**config.mk**
```make
export PLATFORM = ihp-sg13g2
export DESIGN_NAME = my_serial_uart
export DESIGN_NICKNAME = d
export VERILOG_FILES = /design/src/rtl/my_serial_pkg.sv /design/src/rtl/my_sync_fifo.sv /design/src/rtl/my_serial_uart.sv
export SDC_FILE = /design/constraint.sdc
export NUM_CORES = 1
export LEC_CHECK = 0
export BUFFER_PORTS_ARGS = -buffer_cell sg13g2_buf_2
export CAP_MARGIN = 15
export CORE_ASPECT_RATIO = 0.7
export CORE_MARGIN = 20
export CORE_UTILIZATION = 37
export CTS_CLUSTER_DIAMETER = 100
export DETAILED_ROUTE_END_ITERATION = 10
export PLACE_DENSITY = 0.57
export SYNTH_ARGS = -nofsm -noshare
export SYNTH_HDL_FRONTEND = slang
export SYNTH_HIERARCHICAL = 1
export SYNTH_SLANG_ARGS = --single-unit
```
**constraint.sdc**
```tcl
create_clock -name clk -period 1.7 [get_ports clk]
set_input_delay 0.34 -clock clk [delete_from_list [all_inputs] [get_ports clk]]
set_output_delay 0.34 -clock clk [all_outputs]
set_load 0.03 [all_outputs]
```
**src/rtl/my_serial_pkg.sv**
```systemverilog
// Shared types and defaults for the serial UART: FSM state encodings,
// frame geometry and parameter defaults.
package my_serial_pkg;

    localparam int FRAME_BITS           = 8;
    localparam int DEFAULT_CLKS_PER_BIT = 434;
    localparam int DEFAULT_FIFO_DEPTH   = 16;

    typedef enum logic [1:0] {
        TX_IDLE  = 2'd0,
        TX_START = 2'd1,
        TX_DATA  = 2'd2,
        TX_STOP  = 2'd3
    } tx_state_t;

    typedef enum logic [1:0] {
        RX_IDLE  = 2'd0,
        RX_START = 2'd1,
        RX_DATA  = 2'd2,
        RX_STOP  = 2'd3
    } rx_state_t;

endpackage

```
**src/rtl/my_sync_fifo.sv**
```systemverilog
// Show-ahead synchronous FIFO; flags decode only from the registered occupancy.
// A pop on a full FIFO frees the slot for a same-cycle push.
module my_sync_fifo
    import my_serial_pkg::*;
#(
    parameter int WIDTH = 8,
    parameter int DEPTH = DEFAULT_FIFO_DEPTH
) (
    input  logic             clk,
    input  logic             rst_n,
    input  logic             push,
    input  logic [WIDTH-1:0] push_data,
    input  logic             pop,
    output logic [WIDTH-1:0] head_data,
    output logic             empty,
    output logic             full
);

    localparam int            AW       = $clog2(DEPTH);
    localparam logic [AW:0]   CNT_FULL = (AW+1)'(DEPTH);

    logic [WIDTH-1:0] mem_r [DEPTH];
    logic [AW-1:0]    wr_ptr_r;
    logic [AW-1:0]    rd_ptr_r;
    logic [AW:0]      count_r;
    logic             push_ok_s;
    logic             pop_ok_s;

    assign empty     = (count_r == {(AW+1){1'b0}});
    assign full      = (count_r == CNT_FULL);
    assign pop_ok_s  = pop && !empty;
    assign push_ok_s = push && (!full || pop_ok_s);
    assign head_data = empty ? {WIDTH{1'b0}} : mem_r[rd_ptr_r];

    // Storage array; contents are don't-care while unoccupied.
    always_ff @(posedge clk) begin
        if (push_ok_s) begin
            mem_r[wr_ptr_r] <= push_data;
        end
    end

    // Pointers wrap naturally because DEPTH is a power of two.
    always_ff @(posedge clk or negedge rst_n) begin
        if (!rst_n) begin
            wr_ptr_r <= {AW{1'b0}};
            rd_ptr_r <= {AW{1'b0}};
            count_r  <= {(AW+1){1'b0}};
        end else begin
            if (push_ok_s) begin
                wr_ptr_r <= wr_ptr_r + 1'b1;
            end
            if (pop_ok_s) begin
                rd_ptr_r <= rd_ptr_r + 1'b1;
            end
            case ({push_ok_s, pop_ok_s})
                2'b10:   count_r <= count_r + 1'b1;
                2'b01:   count_r <= count_r - 1'b1;
                default: count_r <= count_r;
            endcase
        end
    end

endmodule

```
**src/rtl/my_serial_uart.sv**
```systemverilog
// 8N1 UART with TX and RX FIFOs facing the data memory serial port.
// TX line and all status pulses are registered.
module my_serial_uart
    import my_serial_pkg::*;
#(
    parameter int CLKS_PER_BIT = DEFAULT_CLKS_PER_BIT,
    parameter int FIFO_DEPTH   = DEFAULT_FIFO_DEPTH
) (
    input  logic       clk,
    input  logic       rst_n,
    input  logic [7:0] tx_data_in,
    input  logic       tx_wren_in,
    output logic       tx_ready_out,
    input  logic       rx_rden_in,
    output logic [7:0] rx_data_out,
    output logic       rx_valid_out,
    output logic       rx_overrun_out,
    output logic       rx_frame_err_out,
    input  logic       uart_rxd_in,
    output logic       uart_txd_out
);

    localparam logic [15:0] BIT_LAST  = 16'(CLKS_PER_BIT - 1);
    localparam logic [15:0] HALF_LAST = 16'(CLKS_PER_BIT / 2 - 1);
    localparam logic [2:0]  LAST_BIT  = 3'(FRAME_BITS - 1);

    tx_state_t   tx_state_r;
    logic [15:0] tx_cnt_r;
    logic [2:0]  tx_bit_r;
    logic [7:0]  tx_shift_r;
    logic        tx_txd_r;
    logic [7:0]  tx_head_s;
    logic        tx_empty_s;
    logic        tx_full_s;
    logic        tx_pop_s;
    logic        tx_bit_end_s;

    rx_state_t   rx_state_r;
    logic [15:0] rx_cnt_r;
    logic [2:0]  rx_bit_r;
    logic [7:0]  rx_shift_r;
    logic [1:0]  rx_sync_r;
    logic        rx_last_r;
    logic        rx_overrun_r;
    logic        rx_frame_err_r;
    logic        rx_bit_s;
    logic        rx_bit_end_s;
    logic        rx_push_s;
    logic        rx_empty_s;
    logic        rx_full_s;

    my_sync_fifo #(.WIDTH(8), .DEPTH(FIFO_DEPTH)) u_tx_fifo (
        .clk       (clk),
        .rst_n     (rst_n),
        .push      (tx_wren_in),
        .push_data (tx_data_in),
        .pop       (tx_pop_s),
        .head_data (tx_head_s),
        .empty     (tx_empty_s),
        .full      (tx_full_s)
    );

    my_sync_fifo #(.WIDTH(8), .DEPTH(FIFO_DEPTH)) u_rx_fifo (
        .clk       (clk),
        .rst_n     (rst_n),
        .push      (rx_push_s),
        .push_data (rx_shift_r),
        .pop       (rx_rden_in),
        .head_data (rx_data_out),
        .empty     (rx_empty_s),
        .full      (rx_full_s)
    );

    assign tx_ready_out     = !tx_full_s;
    assign rx_valid_out     = !rx_empty_s;
    assign uart_txd_out     = tx_txd_r;
    assign rx_overrun_out   = rx_overrun_r;
    assign rx_frame_err_out = rx_frame_err_r;

    assign tx_bit_end_s = (tx_cnt_r == BIT_LAST);
    // Popping at the end of STOP is what makes back-to-back frames gapless.
    assign tx_pop_s     = !tx_empty_s &&
                          ((tx_state_r == TX_IDLE) || ((tx_state_r == TX_STOP) && tx_bit_end_s));

    // Transmit FSM: shifts the popped byte out LSB first behind a start bit.
    always_ff @(posedge clk or negedge rst_n) begin
        if (!rst_n) begin
            tx_state_r <= TX_IDLE;
            tx_cnt_r   <= 16'd0;
            tx_bit_r   <= 3'd0;
            tx_shift_r <= 8'd0;
            tx_txd_r   <= 1'b1;
        end else begin
            case (tx_state_r)
                TX_IDLE: begin
                    tx_cnt_r <= 16'd0;
                    if (tx_pop_s) begin
                        tx_shift_r <= tx_head_s;
                        tx_txd_r   <= 1'b0;
                        tx_state_r <= TX_START;
                    end else begin
                        tx_txd_r   <= 1'b1;
                    end
                end
                TX_START: begin
                    if (tx_bit_end_s) begin
                        tx_cnt_r   <= 16'd0;
                        tx_bit_r   <= 3'd0;
                        tx_txd_r   <= tx_shift_r[0];
                        tx_state_r <= TX_DATA;
                    end else begin
                        tx_cnt_r   <= tx_cnt_r + 16'd1;
                    end
                end
                TX_DATA: begin
                    if (tx_bit_end_s) begin
                        tx_cnt_r <= 16'd0;
                        if (tx_bit_r == LAST_BIT) begin
                            tx_txd_r   <= 1'b1;
                            tx_state_r <= TX_STOP;
                        end else begin
                            tx_bit_r   <= tx_bit_r + 3'd1;
                            tx_txd_r   <= tx_shift_r[1];
                            tx_shift_r <= {1'b0, tx_shift_r[7:1]};
                        end
                    end else begin
                        tx_cnt_r <= tx_cnt_r + 16'd1;
                    end
                end
                TX_STOP: begin
                    if (tx_bit_end_s) begin
                        tx_cnt_r <= 16'd0;
                        if (tx_pop_s) begin
                            tx_shift_r <= tx_head_s;
                            tx_txd_r   <= 1'b0;
                            tx_state_r <= TX_START;
                        end else begin
                            tx_state_r <= TX_IDLE;
                        end
                    end else begin
                        tx_cnt_r <= tx_cnt_r + 16'd1;
                    end
                end
                default: begin
                    tx_state_r <= TX_IDLE;
                    tx_cnt_r   <= 16'd0;
                    tx_txd_r   <= 1'b1;
                end
            endcase
        end
    end

    assign rx_bit_s     = rx_sync_r[1];
    assign rx_bit_end_s = (rx_cnt_r == BIT_LAST);
    assign rx_push_s    = (rx_state_r == RX_STOP) && rx_bit_end_s && rx_bit_s;

    // Two-flop synchronizer plus one history flop for falling-edge detection.
    always_ff @(posedge clk or negedge rst_n) begin
        if (!rst_n) begin
            rx_sync_r <= 2'b11;
            rx_last_r <= 1'b1;
        end else begin
            rx_sync_r <= {rx_sync_r[0], uart_rxd_in};
            rx_last_r <= rx_sync_r[1];
        end
    end

    // Receive FSM: half-bit start check, then mid-bit sampling of data and stop.
    always_ff @(posedge clk or negedge rst_n) begin
        if (!rst_n) begin
            rx_state_r     <= RX_IDLE;
            rx_cnt_r       <= 16'd0;
            rx_bit_r       <= 3'd0;
            rx_shift_r     <= 8'd0;
            rx_overrun_r   <= 1'b0;
            rx_frame_err_r <= 1'b0;
        end else begin
            rx_overrun_r   <= 1'b0;
            rx_frame_err_r <= 1'b0;
            case (rx_state_r)
                RX_IDLE: begin
                    rx_cnt_r <= 16'd0;
                    if (rx_last_r && !rx_bit_s) begin
                        rx_state_r <= RX_START;
                    end else begin
                        rx_state_r <= RX_IDLE;
                    end
                end
                RX_START: begin
                    if (rx_cnt_r == HALF_LAST) begin
                        rx_cnt_r   <= 16'd0;
                        rx_bit_r   <= 3'd0;
                        rx_state_r <= rx_bit_s ? RX_IDLE : RX_DATA;
                    end else begin
                        rx_cnt_r   <= rx_cnt_r + 16'd1;
                    end
                end
                RX_DATA: begin
                    if (rx_bit_end_s) begin
                        rx_cnt_r   <= 16'd0;
                        rx_shift_r <= {rx_bit_s, rx_shift_r[7:1]};
                        if (rx_bit_r == LAST_BIT) begin
                            rx_state_r <= RX_STOP;
                        end else begin
                            rx_bit_r   <= rx_bit_r + 3'd1;
                        end
                    end else begin
                        rx_cnt_r <= rx_cnt_r + 16'd1;
                    end
                end
                RX_STOP: begin
                    if (rx_bit_end_s) begin
                        rx_cnt_r   <= 16'd0;
                        rx_state_r <= RX_IDLE;
                        if (rx_bit_s) begin
                            rx_overrun_r   <= rx_full_s && !rx_rden_in;
                        end else begin
                            rx_frame_err_r <= 1'b1;
                        end
                    end else begin
                        rx_cnt_r <= rx_cnt_r + 16'd1;
                    end
                end
                default: begin
                    rx_state_r <= RX_IDLE;
                    rx_cnt_r   <= 16'd0;
                end
            endcase
        end
    end

endmodule

```
==> results of run 1 <==
==> how the worst max path moves through the flow <==
| stage | to | slack, ns |
|---|---|---|
| final | rx_data_out[6] | -0.1 |
| after global routing | rx_data_out[6] | -0.22 |
| after CTS | rx_data_out[6] | -0.15 |
| after detailed placement | u_rx_fifo/mem_r[13][4] | 0.005 |
| after global placement | u_rx_fifo/mem_r[4][2] | -0.002 |
| after floorplan | u_rx_fifo/mem_r[8][0] | -0.03 |
==> power by group through the flow <==
| stage | sequential [mW] | combinational [mW] | clock [mW] |
|---|---|---|---|
| 2_1_floorplan | 13.9 | 3.65 | 0 |
| 3_3_place_gp | 14.1 | 4.42 | 0 |
| 3_5_place_dp | 14.1 | 4.48 | 0 |
| 4_1_cts | 14.0 | 4.58 | 7.54 |
| 5_1_grt | 14.2 | 4.99 | 7.85 |
| 6_report | 14.0 | 4.63 | 7.44 |
==> stage by stage <==
step	setup slack [ns]	util (%)	hold slack (ns)
3_5_place_dp	0.005289	41.06	0.1878
6_report	-0.09511	44.90	0.1708
5_1_grt	-0.2175	44.90	0.1221
4_1_cts	-0.1489	44.47	0.1271
3_3_place_gp	-0.001812	41.06	0.1861
2_1_floorplan	-0.03130	-	0.1836
==> flip-flops by register name (all words and copies together) (netlist names), 3 cells and up <==
signal	flops
rx_bit_r	3
rx_cnt_r	16
rx_shift_r	8
tx_bit_r	3
tx_cnt_r	16
tx_shift_r	8
u_rx_fifo/count_r	5
u_rx_fifo/mem_r	128
u_rx_fifo/rd_ptr_r	4
u_rx_fifo/wr_ptr_r	4
u_tx_fifo/count_r	5
u_tx_fifo/mem_r	128
u_tx_fifo/rd_ptr_r	4
u_tx_fifo/wr_ptr_r	4
==> cells in the final DEF, fill, tap and decap left out, types with 23 or more instances in the layout <==
master and n:
xnor2_1 28, tiehi 256, buf_1 134, nor2_1 77
dfrbpq_1 342, o21ai_1 28, nand2b_1 29, nand3_1 23
inv_1 23, buf_2 45, mux4_1 64, mux2_1 297
buf_8 34, nand2_1 37, xor2_1 25, buf_16 59
==> area by class of cell <==
cell class | instances | area [um2] | area share (%)
Sequential cell | 346 | 16960 | 47.09
Tie cell | 256 | 1858 | 5.159
Clock buffer | 58 | 2631 | 7.306
Timing Repair Buffer | 222 | 2344 | 6.509
Multi-Input combinational cell | 766 | 12090 | 33.57
Inverter | 24 | 132.5 | 0.3678
==> kinds of logic (layout without fill, tap and decap cells) <==
family,count (synthesis),after routing
buffers and inverters,140,304
muxes,362,362
and+or+nand+nor,268,268
other,2,256
DFF,346,346
xor gates and xnor gates,53,53
AOI/OAI and AO/OA,83,83
==> routing by layer <==
metal / up-vias / wire [um] / track usage, %
Metal1: 5380 / - / -
Metal3: 36 / 27520 / 12.56
Metal2: 4435 / 22820 / 12.11
Metal4: 0 / 164 / 0
Metal5: - / 0 / 0
==> repair_timing <==
item | 4_1_cts | 5_1_grt
setup buffers | 3 | 13
endpoints found under the setup margin | 37 | 239
resized for setup | 11 | 54
endpoints found under the hold margin | 0 | 0
pin swaps | 2 | 20
==> worst register-to-register path: cells and delay by family (launching register included) <==
| family | cells | stage delay (ns) |
|---|---|---|
| and+or+nand+nor | 8 | 1.02 |
| muxes | 1 | 0.14 |
| buffers and inverters | 2 | 0.22 |
| DFF | 1 | 0.18 |
==> results.toml, run 1 <==
[run_status]
status = "finished with violations"
violations = "setup timing"

[critical_path]
reg2reg_to = "u_rx_fifo/count_r[4]"
endpoint_kind = "output port"
crit_type = "reg2out"
worst_path_largest_cell_delay_ns = 0.24
cp_data_arrival_time_ns = 1.46
crit_fanout = 7
crit_start = "u_rx_fifo/rd_ptr_r[0]"
worst_setup_path_start_kind = "register"
critPathSlowestCell = "dfrbpq_2"
cpLargestDelayFamily = "buffers and inverters"
cp.required_ns = 1.36
crit_path_cell_trace = "buf_1 > buf_8 > buf_1 > mux4_1 > mux2_1 > nor2_1 > a221oi_1 > buf_2"
r2r_cells = 11
crit_path_frequent_cell = "buf_1"
r2r_start = "rx_cnt_r[10]"
path_buf_inv = 4
r2r_slack_ns = 0.04
crit_cells = 8

[place]
dp_cells = 1599
placedInstanceArea_um2 = 32930
gp_congestion = 0.4714
place.detailed.hpwl_mm = 37.38
port_buffers = 25

[power_and_ir_drop]
pwr-share-clk_pct = 28.5
p_sw_mw = 4.962
leakage_nw = 3009
max-vdd-ir-drop_uv = 14450
internal_power_mw = 21.14
swShare_pct = 19.00
power_mw = 26.11
powerDensity_nw_per_um2 = 724.9
power_frac_seq_pct = 53.8
combPwrFrac_pct = 17.7

[timing]
min_period_ns = 1.795
final-hold-violation-count = 0
slew_headroom_pct = 82.46
rsz0062_at_grt = "yes"
finalSetupViolations = 8
tightest_slew_ns = 0.4397
fmax_mhz = 557.1
fin_setup_tns_ns = -0.3109
fin_ws_ns = -0.09511
period_share_pct = 105.6
maxSlewViolCount = 0
skew_ns = 0.006680
drv_fanout = 0

[clock_tree]
ctsHoldBuffers = 0
cts.clk_slew.worst_paths_ns = 0.03
cts_tree = "done"
clkSinkCount = 346
htree_levels = 3
cts_root_buffer = "buf_16"
cts_buffers = 53
clockBufferDepth = 3
clk_latency_ns = 0.28

[final_layout]
area_growth_pct = 18.43
n_antenna_cell = 0
design_area_um2 = 36010
instances_no_fill = 1672
drive_above_1_share_pct = 12.38
layout.nets = 1682
num-fill-cells = 4525

[synthesis]
synth-simple-area-share_pct = 7.853
synthXorXnorAreaFrac_pct = 2.530
synth_comb_area_leader = "multiplexers"
synth.most_common_cell = "dfrbpq_1"
netlist_instances = 1254
ys_types = 35
yosysTopAreaCell = "dfrbpq_1"
ys_seq_elements = 346
ys_top_cells_by_area = "dfrbpq_1 (56%), mux2_1 (18%), mux4_1 (8.0%), nor2_1 (1.9%), buf_4 (1.9%)"
ys.flop_type = "dfrbpq_1"
synth-compound-area-share_pct = 3.078
syn_area_per_cell_um2 = 24.25
yosysSeqAreaShare_pct = 55.74
syn_area_um2 = 30410
synthMuxAreaShare_pct = 25.80
synth_common_cells = "dfrbpq_1 (346), mux2_1 (298), nor2_1 (80), mux4_1 (64), nand2_1 (46)"
synth_top_area_share_pct = 55.74
ys.warnings.count = 5

[route]
viasPerCell = 5.892
dr.pass1.iters = 4
drt_first_iter_violations = 262
drt-total-wl_mm = 50.50
route.vias.total = 9851
wire_per_inst_um = 30.21
drc = 0
ant_nets = 0

[die]
rows = 62
die_w_um = 382.6
dieHeight_um = 279.9
start_util_pct = 37.91
n_tap_cell = 0
io_pins = 26
die_area_um2 = 107100
coreArea_um2 = 80210

[global_routing]
grt_pass1_wl_mm = 77.64
grtUsageTotal_pct = 6.207
antenna_found_initial = 0
grt_pass1_vias = 11053
grt_max_degree = 9
gr-total-overflow = 0

[min_path]
hold_end = "rx_sync_r[0]"
worstHoldStart = "uart_rxd_in"
whs_path_depth = 2
hold_class = "in2reg"

[run]
drv_cap = 0
No activity file was read; power rests on OpenSTA's default activity.
==> run 2, diff against run 1 <==
- SKIP_CTS_REPAIR_TIMING: not set -> 1
==> run 2 against run 1 <==
Register-to-register slack gained 0.02 ns. Clock power about the same. The run still ends with setup timing unresolved. Sequential share of layout area is essentially flat. Wire length is essentially flat. Cell count grew 0.18%. Total power hardly changed. Design area about the same.
==> results.toml, run 2 (same netlist as run 1, synthesis figures left out) <==
[critical_path]
r2r_slack_ns = 0.06
worst_setup_path_start_kind = "register"
r2r_start = "rx_cnt_r[10]"
crit_type = "reg2out"
reg2reg_to = "u_rx_fifo/mem_r[8][3]"
worst_path_largest_cell_delay_ns = 0.24
cp_data_arrival_time_ns = 1.42
r2r_cells = 11
crit_fanout = 7
cp.required_ns = 1.36
crit_path_cell_trace = "buf_8 > buf_8 > mux4_1 > mux2_1 > nor2_1 > a221oi_1 > buf_2"
critPathSlowestCell = "mux4_1"
endpoint_kind = "output port"
crit_path_frequent_cell = "buf_8"

[timing]
period_share_pct = 103.4
tightest_slew_ns = 0.4533
maxSlewViolCount = 0
slew_headroom_pct = 81.92
fin_ws_ns = -0.05853
skew_ns = 0.007559
drv_fanout = 0
fmax_mhz = 568.7
finalSetupViolations = 8
rsz0062_at_grt = "yes"
final-hold-violation-count = 0
min_period_ns = 1.759
fin_hold_ws_ns = 0.1706

[clock_tree]
clkSinkCount = 346
clk_latency_ns = 0.28
cts_buffers = 53
cts.clk_slew.worst_paths_ns = 0.03
cts_root_buffer = "buf_16"
htree_levels = 3
cts_tree = "done"
clockBufferDepth = 3

[final_layout]
instances_no_fill = 1675
n_antenna_cell = 0
final_util_pct = 44.91
final_cell_mix = "dfrbpq_1 (342), mux2_1 (297), tiehi (256), buf_1 (135), nor2_1 (75)"
layout.nets = 1685
final_common_cell = "dfrbpq_1"
num-fill-cells = 4520
reg_top3 = "u_rx_fifo/mem_r (128), u_tx_fifo/mem_r (128)"
drive_above_1_share_pct = 12.54
area_growth_pct = 18.45

[place]
dpl_worst_slack_ns = 0.005289
place.detailed.hpwl_mm = 37.38
gp_congestion = 0.4714
port_buffers = 25
dp_cells = 1599

[min_path]
hold_class = "in2reg"
worstHoldStart = "uart_rxd_in"
whs_path_depth = 2
hold_end = "rx_sync_r[0]"

[die]
rows = 62
coreArea_um2 = 80210
die_area_um2 = 107100
n_tap_cell = 0
dieHeight_um = 279.9
start_util_pct = 37.91
die_w_um = 382.6
io_pins = 26

[power_and_ir_drop]
max-vdd-ir-drop_uv = 14460
leakage_nw = 3009
powerDensity_nw_per_um2 = 725.2
power_mw = 26.12

[run_status]
violations = "setup timing"
status = "finished with violations"

[route]
metal3_length_mm = 27.47
drc = 0
drt_first_iter_violations = 270
wl_metal2_mm = 22.76
dr.pass1.iters = 4
route.vias.total = 9857
drt-total-wl_mm = 50.49
ant_nets = 0
wire_per_inst_um = 30.14
viasPerCell = 5.885
wl_metal4_um = 260
highest_layer = "Metal4"

[global_routing]
grt_max_degree = 9
antenna_found_initial = 0
grtUsageTotal_pct = 6.203
grt_pass1_vias = 11051
gr-total-overflow = 0
grt_pass1_wl_mm = 77.60

[run]
drv_cap = 0
-- run 2: changes by cell type in the layout (fill, tap and decap cells not counted), sizes merged --
cell  before  now
buf      280  283
-- run 2: worst max-delay path by stage --
stage,startpoint,to,cells past startpoint
after floorplan,rx_cnt_r[11],u_rx_fifo/mem_r[8][0],12
after global placement,rx_cnt_r[10],u_rx_fifo/mem_r[4][2],11
after detailed placement,rx_cnt_r[10],u_rx_fifo/mem_r[13][4],9
after CTS,u_rx_fifo/rd_ptr_r[0],rx_data_out[4],7
after global routing,u_rx_fifo/rd_ptr_r[0],rx_data_out[2],8
final,u_rx_fifo/rd_ptr_r[0],rx_data_out[4],7
-- run 2: per-layer routing --
layer	vias to the layer above	global-route usage [%]
Metal1	5386	-
Metal2	4414	12.09
Metal3	57	12.56
Metal4	0	0
Metal5	-	0
-- run 2: area by class of cell --
cell class                      instances  area, um2  area share [%]
Sequential cell                       346      16960           47.08
Multi-Input combinational cell        766      12090           33.57
Clock buffer                           58       2631           7.304
Timing Repair Buffer                  225       2348           6.519
Tie cell                              256       1858           5.158
Inverter                               24      132.5          0.3677
-- run 2: metrics by stage --
| step | TNS [ns] | area [um2] |
|---|---|---|
| 6_report | -0.2747 | 36020 |
| 3_5_place_dp | 0 | 32930 |
| 4_1_cts | -2.273 | 35560 |
| 5_1_grt | -6.643 | 36020 |
| 3_3_place_gp | -0.006497 | 32930 |
| 2_1_floorplan | -0.2504 | 32290 |
-- run 2: critical path: cells and delay by family, from the launching register on --
family / cells / cell delay [ns]
AO/OA/AOI/OAI: 1 / 0.06
AND/OR/NAND/NOR: 1 / 0.08
buffers and inverters: 3 / 0.37
multiplexers: 2 / 0.40
flip-flops: 1 / 0.23
-- run 2: where the power goes --
| group | internal [mW] | total (mW) | switching, mW |
|---|---|---|---|
| clock | 4.96 | 7.44 | 2.48 |
| combinational | 2.81 | 4.64 | 1.83 |
| sequential | 13.4 | 14.0 | 0.656 |
| total | 21.2 | 26.1 | 4.96 |
